[src/rtl/quiz_round_ctrl.sv]
// quiz_round_ctrl: two-player quiz round controller with lockout, timeout and saturating scores
//   clk, rst                  clock, synchronous active-high reset
//   start, bank_sel           round start pulse (IDLE/DONE only), bank latched on accepted start
//   exp_ans                   expected one-hot answer for current q_idx/bank
//   joy_left, joy_right       player joystick levels; a press is a 0 -> nonzero transition
//   q_idx, bank               current question address for the external table
//   asking, hit_left/right    ASK indicator, per-question result flags held in RESULT
//   score_left/right          saturating binary scores
//   done, winner              round finished; 01 left, 10 right, 11 tie
module quiz_round_ctrl #(
    parameter int NUM_Q      = 9,
    parameter int ANS_W      = 9,
    parameter int TIMEOUT    = 1000,
    parameter int RESULT_CYC = 50,
    parameter int SC_W       = 4,
    localparam int QW        = NUM_Q > 1 ? $clog2(NUM_Q) : 1
) (
    input  logic             clk,
    input  logic             rst,
    input  logic             start,
    input  logic             bank_sel,
    input  logic [ANS_W-1:0] exp_ans,
    input  logic [ANS_W-1:0] joy_left,
    input  logic [ANS_W-1:0] joy_right,
    output logic [QW-1:0]    q_idx,
    output logic             bank,
    output logic             asking,
    output logic             hit_left,
    output logic             hit_right,
    output logic [SC_W-1:0]  score_left,
    output logic [SC_W-1:0]  score_right,
    output logic             done,
    output logic [1:0]       winner
);
    localparam int TW = $clog2(TIMEOUT + 1);
    localparam int RW = $clog2(RESULT_CYC + 1);

    typedef enum logic [1:0] {IDLE, ASK, RESULT, DONE} state_t;

    state_t            state_q;
    logic [ANS_W-1:0]  prev_l_q, prev_r_q;
    logic              lock_l_q, lock_r_q, lock_l_d, lock_r_d;
    logic [TW-1:0]     timer_q;
    logic [RW-1:0]     rcnt_q;
    logic [QW-1:0]     q_idx_q;
    logic              bank_q, asking_q, hit_l_q, hit_r_q, done_q;
    logic [SC_W-1:0]   sc_l_q, sc_r_q, sc_l_d, sc_r_d;
    logic [1:0]        winner_q;
    logic              ev_l, ev_r, good_l, good_r, timeout, res_end, last_q;

    assign q_idx       = q_idx_q;
    assign bank        = bank_q;
    assign asking      = asking_q;
    assign hit_left    = hit_l_q;
    assign hit_right   = hit_r_q;
    assign score_left  = sc_l_q;
    assign score_right = sc_r_q;
    assign done        = done_q;
    assign winner      = winner_q;

    always_comb begin
        ev_l     = joy_left != '0 && prev_l_q == '0;
        ev_r     = joy_right != '0 && prev_r_q == '0;
        // x & (x-1) == 0 with x != 0 means exactly one bit set
        good_l   = ev_l && !lock_l_q && joy_left == exp_ans && (joy_left & (joy_left - ANS_W'(1))) == '0;
        good_r   = ev_r && !lock_r_q && joy_right == exp_ans && (joy_right & (joy_right - ANS_W'(1))) == '0;
        lock_l_d = lock_l_q | (ev_l && !good_l);
        lock_r_d = lock_r_q | (ev_r && !good_r);
        sc_l_d   = (good_l && sc_l_q != '1) ? sc_l_q + SC_W'(1) : sc_l_q;
        sc_r_d   = (good_r && sc_r_q != '1) ? sc_r_q + SC_W'(1) : sc_r_q;
        timeout  = timer_q == TW'(TIMEOUT - 1);
        res_end  = rcnt_q == RW'(RESULT_CYC - 1);
        last_q   = q_idx_q == QW'(NUM_Q - 1);
    end

    always_ff @(posedge clk) begin
        if (rst) begin
            state_q  <= IDLE;
            prev_l_q <= '0;
            prev_r_q <= '0;
            lock_l_q <= 1'b0;
            lock_r_q <= 1'b0;
            timer_q  <= '0;
            rcnt_q   <= '0;
            q_idx_q  <= '0;
            bank_q   <= 1'b0;
            asking_q <= 1'b0;
            hit_l_q  <= 1'b0;
            hit_r_q  <= 1'b0;
            sc_l_q   <= '0;
            sc_r_q   <= '0;
            done_q   <= 1'b0;
            winner_q <= 2'b00;
        end else begin
            prev_l_q <= joy_left;
            prev_r_q <= joy_right;
            case (state_q)
                IDLE, DONE: begin
                    if (start) begin
                        state_q  <= ASK;
                        asking_q <= 1'b1;
                        done_q   <= 1'b0;
                        winner_q <= 2'b00;
                        bank_q   <= bank_sel;
                        q_idx_q  <= '0;
                        sc_l_q   <= '0;
                        sc_r_q   <= '0;
                        timer_q  <= '0;
                        lock_l_q <= 1'b0;
                        lock_r_q <= 1'b0;
                    end
                end
                ASK: begin
                    timer_q  <= timer_q + TW'(1);
                    lock_l_q <= lock_l_d;
                    lock_r_q <= lock_r_d;
                    sc_l_q   <= sc_l_d;
                    sc_r_q   <= sc_r_d;
                    hit_l_q  <= good_l;
                    hit_r_q  <= good_r;
                    // a correct press in the timeout cycle is still scored above
                    if (good_l || good_r || (lock_l_d && lock_r_d) || timeout) begin
                        state_q  <= RESULT;
                        asking_q <= 1'b0;
                        rcnt_q   <= '0;
                    end
                end
                RESULT: begin
                    rcnt_q <= rcnt_q + RW'(1);
                    if (res_end) begin
                        hit_l_q  <= 1'b0;
                        hit_r_q  <= 1'b0;
                        lock_l_q <= 1'b0;
                        lock_r_q <= 1'b0;
                        if (last_q) begin
                            state_q  <= DONE;
                            done_q   <= 1'b1;
                            winner_q <= sc_l_q > sc_r_q ? 2'b01 : sc_l_q < sc_r_q ? 2'b10 : 2'b11;
                        end else begin
                            state_q  <= ASK;
                            asking_q <= 1'b1;
                            q_idx_q  <= q_idx_q + QW'(1);
                            timer_q  <= '0;
                        end
                    end
                end
                default: state_q <= IDLE;
            endcase
        end
    end
endmodule

[config.mk]
export PLATFORM = ihp-sg13g2
export DESIGN_NAME = quiz_round_ctrl
export DESIGN_NICKNAME = d
export VERILOG_FILES = /design/src/rtl/quiz_round_ctrl.sv
export SDC_FILE = /design/constraint.sdc
export NUM_CORES = 1
export LEC_CHECK = 0
export BUFFER_PORTS_ARGS = -buffer_cell sg13g2_buf_2
export CAP_MARGIN = 40
export CORE_UTILIZATION = 52
export DETAILED_ROUTE_END_ITERATION = 12
export PLACE_DENSITY = 0.78
export RECOVER_POWER = 25
export SETUP_SLACK_MARGIN = 0.4
export SYNTH_ARGS = -nofsm -noshare
export SYNTH_HDL_FRONTEND = slang
export SYNTH_SLANG_ARGS = --single-unit
[constraint.sdc]
create_clock -name clk -period 1.29 [get_ports clk]
set_input_delay 0.129 -clock clk [delete_from_list [all_inputs] [get_ports clk]]
set_output_delay 0.129 -clock clk [all_outputs]
set_load 0.01 [all_outputs]
==> run summary, run 1 <==
Top-count cell post-synth: dfrbpq_1
CP Cell Sequence: nor4_2 -> nand3_1 -> buf_1 -> nor2_1 -> nand4_1 -> nand4_1 -> buf_2 -> and4_2
TNS Setup: 0 ns
Final HPWL DP: 9810 µm
Critical Path RT: 1.50 ns
Post-layout nets: 645
Tot Pwr: 0.00497 W
Total wire length: 13000 µm
CTS sink cnt: 57
Clock transition at path regs: 0.03 ns
Die area: 20300 µm²
Critical Path Sink Type: register
Gp weighted congestion: 0.453
Fin. max-slew vios: 0
Inserted Clock Buffers: 17
Worst Setup Start Kind: register
Slowest cell on the critical path: and4_2
H-tree depth: 4
Area delta synth->final: 39.0%
Area of the mapped netlist: 6010 µm²
Syn Area/Cell: 15.0 µm²
Hold Crit Class: in2reg
Port Buffer Count: 49
Metal4 usage in global routing: 0.277%
TritonCTS clock tree: done
Largest area contributor in the netlist: dfrbpq_1
Outcome: finished, violations left
DIE WIDTH: 142 µm
Minimum clock period: 1.29 ns
Synth warnings: 1
Largest net degree at the start of global routing: 17
Worst Tran Pin Value: 0.229 ns
Grt peak-use layer: Metal2
Worst rel slew slack: 90.9%
Antenna diodes: 0
Worst EP arrival: 1.49 ns
Sequential fraction of the synthesis area: 46.5%
Starting Density: 53.0%
GRT Resource Usage Total: 9.01%
Max FO, Critical Path: 4
Synth top area cells: dfrbpq_1 46%, a21oi_1 6.2%, nor2b_1 4.5%, o21ai_1 4.5%, nor2_1 4.0%
Initial antenna violation count: 0
Max Fclk: 778 MHz
Total grt overflow: 0
Final Skew: 0.00321 ns
Fin crit share: 99.6%
Fillcell total: 543
Max_cap viols: 0
Routed length per instance: 20.9 µm
DRC Markers: 0
Max clock buf depth: 2
Most frequent CP cell: nand4_1
Failing checks: max-fanout violations
Post-Synthesis Cells: 400
Number of global-route vias before repair: 3509
Antenna viol nets, final: 0
Share of cells above drive strength 1: 22.5%
Placed cell count: 569
FF+latch count, synth: 57
Drt pass-1 iters: 4
Vias per inst: 5.73
Grt Metal2 use: 25.5%
Post-synth top cells: 57 x dfrbpq_1, 41 x a21oi_1, 33 x nor2_1
Max incr delay on CP: 0.18 ns
Clk Latency, worst-skew pair: 0.33 ns
Finished Layout Cells: 619
Synth Flop Type: dfrbpq_1
RSZ-0062 raised after global routing: true
Final Hold Viols: 0
WS Path Type: reg2reg
Max-fanout violation count: 1
DRT iter0 DRCs: 299
Core area: 11300 µm²
Metal3 GRT Util: 11.9%
Peak VDD IR: 7.95 mV
Setup violations, final: 0
Tap Cells: 0
Top cell type's share of synthesized area: 46.5%
Leakage: 235 nW
FP Rows: 28
Hold slack final: 0.0296 ns
CTS root buf: buf_4
Ports: 50
Die Y: 142 µm
Vias post-DR: 3547
Yosys cell types: 30
Pwr dens: 596 nW/µm²
First-pass GRT wire length: 20900 µm
-- cells by family after synthesis --
family                    share of synthesized area, %
and+or+nand+nor                                   31.1
AOI/OAI and AO/OA                                 14.7
DFF                                               46.5
other                                            0.121
buffers and inverters                             3.44
muxes                                            0.936
xor gates and xnor gates                          3.14
-- worst max-delay path, delay by kind of cell (launching register included) --
| kind | cells | cell delay (ns) |
|---|---|---|
| buffers and inverters | 2 | 0.23 |
| flip-flops | 1 | 0.17 |
| AND/OR/NAND/NOR | 6 | 0.78 |
-- report_power, final --
group	total (W)	internal (W)	switching, W
clock network	0.00147	0.000948	0.000525
logic	0.000939	0.000447	0.000492
registers	0.00256	0.00251	0.0000482
-- final cells by class --
cell class	instances	area [µm²]	area share, %
clock inverters	7	38.1	0.456
inverters	22	122	1.46
repair buffers	151	1390	16.7
flip-flops and latches	57	2810	33.7
clock buffers	17	392	4.69
tie cells	57	414	4.96
multi-input cells	308	3180	38.1
-- placed cells by master, fill, tap and decap left out, types with 2 or more instances in the layout --
cell	instances
a21oi_1	32
nor4_2	7
buf_1	71
xor2_1	8
buf_2	65
or2_1	3
a221oi_1	11
o21ai_1	30
nor2_2	4
dlygate4sd3_1	4
and3_1	7
a22oi_1	4
a21o_1	2
nand3b_1	5
or3_1	2
mux2_1	2
dfrbpq_1	46
and2_1	11
inv_1	28
a21oi_2	9
nor2_1	29
nor3_2	3
tiehi	57
nand2_2	4
xnor2_1	5
nand2_1	25
nor4_1	6
buf_8	23
dfrbpq_2	11
and4_1	2
buf_4	5
nor3_1	10
nand3_1	20
and4_2	2
nand4_1	13
nand2b_1	18
nor2b_2	2
nor2b_1	28
-- per-stage QoR --
step | utilization (%) | setup slack (ns) | cell area [µm²]
2_1_floorplan | - | -0.0540 | 6500
3_3_place_gp | 65.4 | -0.0695 | 7410
3_5_place_dp | 65.4 | -0.124 | 7410
4_1_cts | 72.0 | -0.00376 | 8160
5_1_grt | 73.7 | -0.119 | 8350
6_report | 73.7 | 0.00464 | 8350
-- layer usage --
metal / up-vias / wire (µm)
Metal1: 1845 / -
Metal5: - / 0
Metal2: 1574 / 7480
Metal3: 128 / 4770
Metal4: 0 / 703
-- final timing paths --
| kind | start | endpoint | slack (ns) | depth (start not counted) |
|---|---|---|---|---|
| worst max-delay path | prev_r_q[3] | state_q[1] | 0.005 | 8 |
| worst min-delay path | joy_right[7] | prev_r_q[7] | 0.03 | 3 |
| worst max register to register | prev_r_q[3] | state_q[1] | 0.005 | 8 |
| worst min register to register | bank | bank | 0.30 | 2 |
-- repair_timing --
action	CTS	global route
pin swaps	28	15
hold endpoints to repair	4	0
resized for setup	32	26
setup endpoints to repair	43	45
hold buffers	4	0
setup buffers	17	5
-- registers in the layout, indices dropped and copies added, names as in the netlist --
register,count
rcnt_q,6
score_left,4
done,1
asking,1
score_right,4
lock_r_q,1
lock_l_q,1
winner,2
q_idx,4
hit_right,1
bank,1
timer_q,10
prev_l_q,9
prev_r_q,9
hit_left,1
state_q,2
(Power assumes the default switching activity.)
==> run 2, diff against run 1 <==
--- a/config.mk
+++ b/config.mk
@@ -5,13 +5,13 @@
 export SDC_FILE = /design/constraint.sdc
 export NUM_CORES = 1
 export LEC_CHECK = 0
+export ABC_CLOCK_PERIOD_IN_PS = 1290
 export BUFFER_PORTS_ARGS = -buffer_cell sg13g2_buf_2
 export CAP_MARGIN = 40
 export CORE_UTILIZATION = 52
 export DETAILED_ROUTE_END_ITERATION = 12
 export PLACE_DENSITY = 0.78
 export RECOVER_POWER = 25
-export SETUP_SLACK_MARGIN = 0.4
 export SYNTH_ARGS = -nofsm -noshare
 export SYNTH_HDL_FRONTEND = slang
 export SYNTH_SLANG_ARGS = --single-unit
==> run 2 against run 1 <==
Register-to-register slack about the same; global-route usage decreased by 0.20 points; setup slack improved by 0.013 ns; final cell count decreased by 1.9%; wire length decreased by 2.3%; the run still ends with max-fanout violations unresolved; fmax increased by 0.99%; utilization decreased by 1.8 points; first-iteration DRC count decreased by 12%; final area decreased by 2.4%; clock skew about the same; sequential share of layout area increased by 0.59 points; sequential power about the same.
==> run summary, run 2 (synthesized netlist as in run 1, its figures left out) <==
Port Buffer Count: 49 (unchanged)
Pwr dens: 588 nW/µm² (was 596 nW/µm²)
Fillcell total: 534 (was 543)
Fin crit share: 98.7% (was 99.6%)
Area delta synth->final: 35.6% (was 39.0%)
TNS Setup: 0 ns (unchanged)
Drt pass-1 iters: 5 (was 4)
Antenna diodes: 0 (unchanged)
Length of routed wiring on Metal2: 7070 µm (was 7480 µm)
Max Fclk: 786 MHz (was 778 MHz)
Routed wl Metal3: 4940 µm (was 4770 µm)
Multi-input logic area: 3130 µm² (was 3180 µm²)
GRT Resource Usage Total: 8.81% (was 9.01%)
Worst Setup Start Kind: register (unchanged)
Reg2reg setup slack: 0.02 ns (was 0.005 ns)
Max-fanout violation count: 1 (unchanged)
Clk Latency, worst-skew pair: 0.33 ns (about the same)
TritonCTS clock tree: done (unchanged)
CP top delay family: simple AND/OR/NAND/NOR gates (unchanged)
Buf/Inv on CP: 2 (unchanged)
Post-layout nets: 633 (was 645)
Final Hold Viols: 0 (unchanged)
Critical Path RT: 1.50 ns (about the same)
Most flop-heavy register: timer_q (unchanged)
Routed length per instance: 20.9 µm (about the same)
Slowest cell on the critical path: and4_2 (unchanged)
Peak VDD IR: 6.43 mV (was 7.95 mV)
CP Depth: 8 (unchanged)
Die Y: 142 µm (unchanged)
CTS root buf: buf_4 (unchanged)
Launching point of the worst reg2reg path: prev_r_q[3] (unchanged)
Vias post-DR: 3494 (was 3547)
Metal4 routed WL: 613 µm (was 703 µm)
Setup violations, final: 0 (unchanged)
DRC Markers: 0 (unchanged)
Worst setup path start: prev_r_q[3] (unchanged)
FP Rows: 28 (unchanged)
Gp weighted congestion: 0.521 (was 0.453)
Number of global-route vias before repair: 3337 (was 3509)
Largest registers: timer_q x10, prev_l_q x9, prev_r_q x9 (unchanged)
Crit path to: state_q[1] (unchanged)
Max clock buf depth: 2 (unchanged)
Critical Path Sink Type: register (unchanged)
FF/Latch Area: 2790 µm² (was 2810 µm²)
Post-layout util: 71.9% (was 73.7%)
Inserted Clock Buffers: 17 (unchanged)
Minimum clock period: 1.27 ns (was 1.29 ns)
Clock transition at path regs: 0.03 ns (about the same)
DRT iter0 DRCs: 262 (was 299)
Share of cells above drive strength 1: 16.0% (was 22.5%)
Initial antenna violation count: 0 (unchanged)
Final HPWL DP: 9490 µm (was 9810 µm)
Most frequent cells in the layout: 67 x buf_1, 57 x dfrbpq_1, 57 x tiehi, 56 x buf_2, 35 x a21oi_1 (was 71 x buf_1, 65 x buf_2, 57 x tiehi, 46 x dfrbpq_1, 32 x a21oi_1)
Worst EP arrival: 1.48 ns (was 1.49 ns)
Die area: 20300 µm² (unchanged)
Total grt overflow: 0 (unchanged)
Fin. max-slew vios: 0 (unchanged)
Placed cell count: 559 (was 569)
Outcome: finished, violations left (unchanged)
Final Skew: 0.00356 ns (was 0.00321 ns)
Max incr delay on CP: 0.19 ns (was 0.18 ns)
Tot Pwr: 0.00479 W (was 0.00497 W)
Failing checks: max-fanout violations (unchanged)
Max_cap viols: 0 (unchanged)
Total wire length: 12700 µm (was 13000 µm)
Hold Crit Class: in2reg (unchanged)
First-pass GRT wire length: 20300 µm (was 20900 µm)
Leakage: 246 nW (was 235 nW)
Placed cell area: 7290 µm² (was 7410 µm²)
Starting Density: 53.0% (unchanged)
CTS sink cnt: 57 (unchanged)
Design area: 8150 µm² (was 8350 µm²)
Finished Layout Cells: 607 (was 619)
Tap Cells: 0 (unchanged)
WS Path Type: reg2reg (unchanged)
Most common cell after layout, fill and taps aside: buf_1 (unchanged)
Largest net degree at the start of global routing: 17 (unchanged)
CP Cell Sequence: nor4_2 -> nand3_1 -> buf_1 -> o21ai_1 -> a221oi_1 -> nand4_1 -> buf_2 -> and4_2 (was nor4_2 -> nand3_1 -> buf_1 -> nor2_1 -> nand4_1 -> nand4_1 -> buf_2 -> and4_2)
Worst Tran Pin Value: 0.279 ns (was 0.229 ns)
Vias per inst: 5.76 (was 5.73)
Max FO, Critical Path: 6 (was 4)
Ports: 50 (unchanged)
Antenna viol nets, final: 0 (unchanged)
Max reg flops: 10 (unchanged)
Reg2reg end: state_q[1] (unchanged)
Worst rel slew slack: 88.9% (was 90.9%)
RSZ-0062 raised after global routing: true (unchanged)
Core area: 11300 µm² (unchanged)
H-tree depth: 4 (unchanged)
DIE WIDTH: 142 µm (unchanged)
Cells on worst reg2reg path: 8 (unchanged)
## run 2: cell count changes in the layout (fill, tap and decap cells not counted), sizes merged
cell,change
buf,-22
dlygate4sd3,+10
## run 2: area by class of cell
type	count	share of cell area [%]
Multi-Input combinational cell	308	38.4
Sequential cell	57	34.3
Timing Repair Buffer	139	15.5
Tie cell	57	5.08
Clock buffer	17	4.81
Inverter	22	1.47
Clock inverter	7	0.468
## run 2: worst reg2reg max path: stages, from the launching register on
cell,delay (ns)
dfrbpq_1,0.17
nor4_2,0.15
nand3_1,0.14
buf_1,0.11
o21ai_1,0.10
a221oi_1,0.10
nand4_1,0.07
buf_2,0.12
and4_2,0.19
## run 2: layer usage
metal   GRT usage [%]  vias to the layer above  part of all wire (%)
Metal5              0                        -                  0.32
Metal1              -                     1814                     -
Metal2           24.0                     1532                    56
Metal4          0.323                        6                   4.8
Metal3           12.3                      142                    39
## run 2: where the power goes
part | switching [W] | total (W) | internal [W]
Combinational | 0.000441 | 0.000773 | 0.000332
Clock | 0.000519 | 0.00147 | 0.000948
Sequential | 0.0000465 | 0.00255 | 0.00251
Total | 0.00101 | 0.00479 | 0.00379
## run 2: worst min-delay path by stage
stage / from / endpoint / cells after the start
floorplan: joy_left[0] / prev_l_q[0] / 1
global route: joy_right[7] / prev_r_q[7] / 3
CTS: joy_right[7] / prev_r_q[7] / 3
finish: joy_right[7] / prev_r_q[7] / 3
detailed placement: hit_right / hit_right / 2
global placement: bank / bank / 2
## run 2: through the flow
| step | hold slack, ns | setup WS (ns) |
|---|---|---|
| CTS | 0.0278 | 0.00285 |
| floorplan | 0.219 | -0.0639 |
| finish | 0.0413 | 0.0173 |
| global route | 0.0224 | -0.102 |
| detailed placement | 0.296 | -0.113 |
| global placement | 0.284 | -0.0700 |
## run 2: repair_timing
action                                 in CTS  in global routing
hold buffers                               14                  0
setup buffers                               1                  9
pin swaps                                   3                 23
setup endpoints to repair                  10                 31
resized for setup                           3                 19
endpoints found under the hold margin      16                  0
==> run 3, diff against run 2 <==
--- a/config.mk
+++ b/config.mk
@@ -5,12 +5,15 @@
 export SDC_FILE = /design/constraint.sdc
 export NUM_CORES = 1
 export LEC_CHECK = 0
-export ABC_CLOCK_PERIOD_IN_PS = 1290
+export ABC_CLOCK_PERIOD_IN_PS = 1600
 export BUFFER_PORTS_ARGS = -buffer_cell sg13g2_buf_2
 export CAP_MARGIN = 40
-export CORE_UTILIZATION = 52
+export CELL_PAD_IN_SITES_DETAIL_PLACEMENT = 1
+export CELL_PAD_IN_SITES_GLOBAL_PLACEMENT = 2
+export CORE_MARGIN = 24
+export CORE_UTILIZATION = 40
 export DETAILED_ROUTE_END_ITERATION = 12
-export PLACE_DENSITY = 0.78
+export PLACE_DENSITY_LB_ADDON = 0.1
 export RECOVER_POWER = 25
 export SYNTH_ARGS = -nofsm -noshare
 export SYNTH_HDL_FRONTEND = slang
==> constraint.sdc (replaced) <==
create_clock -name clk -period 1.6 [get_ports clk]
set_input_delay 0.16 -clock clk [delete_from_list [all_inputs] [get_ports clk]]
set_output_delay 0.16 -clock clk [all_outputs]
set_load 0.01 [all_outputs]
==> run 3 against run 2 <==
The run still ends with max-fanout violations unresolved; final area is 6.8% lower; clock-buffer cell count unchanged; setup slack improved by 0.062 ns; sequential power decreased by 19%; total power decreased by 20%; register-to-register slack improved by 0.17 ns; flip-flop and latch count stayed put; global-route usage shrank 2.1 points; final cell count shrank 7.6%; die area is 43% higher.
==> run summary, run 3 (synthesized netlist as in run 1, its figures left out) <==
Outcome: finished, violations left (unchanged)
Failing checks: max-fanout violations (unchanged)
Placed cell count: 529 (was 559)
Minimum clock period: 1.52 ns
CTS root buf: buf_4 (unchanged)
GRT Resource Usage Total: 6.66% (was 8.81%)
Tap Cells: 0 (unchanged)
Setup violations, final: 0 (unchanged)
Slowest cell on the critical path: dlygate4sd3_1 (was and4_2)
Largest registers: timer_q x10, prev_l_q x9, prev_r_q x9 (unchanged)
Starting Density: 41.9% (was 53.0%)
Critical Path Sink Type: register (unchanged)
Final Skew: 0.00509 ns (was 0.00356 ns)
Inserted Clock Buffers: 17 (unchanged)
Most frequent CP cell: nand4_1
Total grt overflow: 0 (unchanged)
Vias per inst: 5.73 (was 5.76)
Ports: 50 (unchanged)
Tot Pwr: 0.00384 W (was 0.00479 W)
Clock transition at path regs: 0.03 ns (about the same)
CTS sink cnt: 57 (unchanged)
Worst EP arrival: 1.73 ns (was 1.48 ns)
DIE WIDTH: 171 µm (was 142 µm)
Die area: 29100 µm² (was 20300 µm²)
Dpl ws: 0.0640 ns (was -0.113 ns)
Peak VDD IR: 12.9 mV (was 6.43 mV)
Max_cap viols: 0 (unchanged)
Core area: 14300 µm² (was 11300 µm²)
Largest net degree at the start of global routing: 17 (unchanged)
Max clock buf depth: 2 (unchanged)
WS Path Type: in2reg (was reg2reg)
Number of global-route vias before repair: 3449 (was 3337)
Most flop-heavy register: timer_q (unchanged)
Antenna diodes: 0 (unchanged)
CP top delay family: simple AND/OR/NAND/NOR gates (unchanged)
Share of cells above drive strength 1: 10.9% (was 16.0%)
Vias post-DR: 3216 (was 3494)
First-pass GRT wire length: 21900 µm (was 20300 µm)
Fin. max-slew vios: 0 (unchanged)
Antenna viol nets, final: 0 (unchanged)
Max reg flops: 10 (unchanged)
Hold Crit Class: in2reg (unchanged)
Die Y: 171 µm (was 142 µm)
Drt pass-1 iters: 4 (was 5)
Finished Layout Cells: 561 (was 607)
DRC Markers: 0 (unchanged)
Max Fclk: 658 MHz
Total wire length: 13700 µm (was 12700 µm)
Max incr delay on CP: 0.36 ns (was 0.19 ns)
TritonCTS clock tree: done (unchanged)
Max-fanout violation count: 1 (unchanged)
Gp weighted congestion: 0.507 (was 0.521)
Max FO, Critical Path: 6 (unchanged)
H-tree depth: 4 (unchanged)
Post-layout nets: 587 (was 633)
Leakage: 399 nW (was 246 nW)
Critical Path RT: 1.81 ns (was 1.50 ns)
Worst rel slew slack: 86.7% (was 88.9%)
Worst Setup Start Kind: primary input (was register)
Final Hold Viols: 0 (unchanged)
Crit path setup slack, layout: 0.0794 ns (was 0.0173 ns)
Clk Latency, worst-skew pair: 0.33 ns (about the same)
Fin crit share: 95.0%
Initial antenna violation count: 0 (unchanged)
CP Cell Sequence: dlygate4sd3_1 -> buf_2 -> nand2b_1 -> nand4_1 -> nor4_2 -> nand4_1 -> nand4_1 -> buf_1 -> and4_2 (was nor4_2 -> nand3_1 -> buf_1 -> o21ai_1 -> a221oi_1 -> nand4_1 -> buf_2 -> and4_2)
Worst Tran Pin Value: 0.334 ns (was 0.279 ns)
Port Buffer Count: 49 (unchanged)
DRT iter0 DRCs: 227 (was 262)
Pwr dens: 506 nW/µm² (was 588 nW/µm²)
Area delta synth->final: 26.4% (was 35.6%)
FP Rows: 31 (was 28)
Buf/Inv on CP: 3 (was 2)
Most frequent cells in the layout: 57 x dfrbpq_1, 57 x tiehi, 48 x buf_1, 41 x a21oi_1, 37 x buf_2 (was 67 x buf_1, 57 x dfrbpq_1, 57 x tiehi, 56 x buf_2, 35 x a21oi_1)
Final HPWL DP: 10800 µm (was 9490 µm)
Routed length per instance: 24.4 µm (was 20.9 µm)
-- run 3: cell count changes in the layout (fill, tap and decap cells not counted), sizes merged --
cell,before,now
buf,142,104
dlygate4sd3,14,6
-- run 3: power breakdown --
group	switching (W)	total, W	internal [W]
clock	0.000430	0.00120	0.000765
combinational	0.000354	0.000588	0.000233
sequential	0.0000346	0.00206	0.00202
total	0.000819	0.00384	0.00302
-- run 3: worst reg2reg max path: cells and delay by family (launching register included) --
| family | cells | stage delay [ns] |
|---|---|---|
| AO/OA/AOI/OAI | 2 | 0.26 |
| buffers and inverters | 3 | 0.43 |
| flip-flops | 1 | 0.22 |
| AND/OR/NAND/NOR | 3 | 0.37 |
-- run 3: path summary, 6_finish.rpt --
check	from	endpoint	slack (ns)	cells after the start
min	joy_right[2]	prev_r_q[2]	0.03	2
min reg2reg	bank	bank	0.30	2
max reg2reg	rcnt_q[4]	timer_q[4]	0.19	8
max	joy_right[6]	state_q[1]	0.08	9
-- run 3: what timing repair did --
action	CTS	global route
hold buffers	4	2
gates resized for setup	0	3
endpoints found under the setup margin	0	10
endpoints found under the hold margin	7	2
setup buffers	0	2
-- run 3: layout make-up --
| class | instances | area [µm²] |
|---|---|---|
| clock buffers | 17 | 392 |
| multi-input cells | 308 | 3020 |
| fillers | 1023 | 6750 |
| flip-flops and latches | 57 | 2790 |
| tie cells | 57 | 414 |
| repair buffers | 93 | 820 |
| inverters | 22 | 120 |
| clock inverters | 7 | 38.1 |
-- run 3: stage by stage --
step / TNS (ns) / util [%] / hold WS [ns] / instance area, µm²
6_report: 0 / 52.9 / 0.0281 / 7590
5_1_grt: -0.00476 / 52.9 / 0.00728 / 7590
4_1_cts: 0 / 52.6 / 0.00160 / 7550
3_3_place_gp: 0 / 49.2 / 0.284 / 7050
3_5_place_dp: 0 / 49.2 / 0.295 / 7050
2_1_floorplan: 0 / - / 0.250 / 6410
-- run 3: metal layers --
layer,wire length [µm],global-route usage [%],up-vias
Metal5,7,0,-
Metal4,250,0.0777,4
Metal1,-,-,1720
Metal3,5590,9.67,50
Metal2,7820,17.8,1442
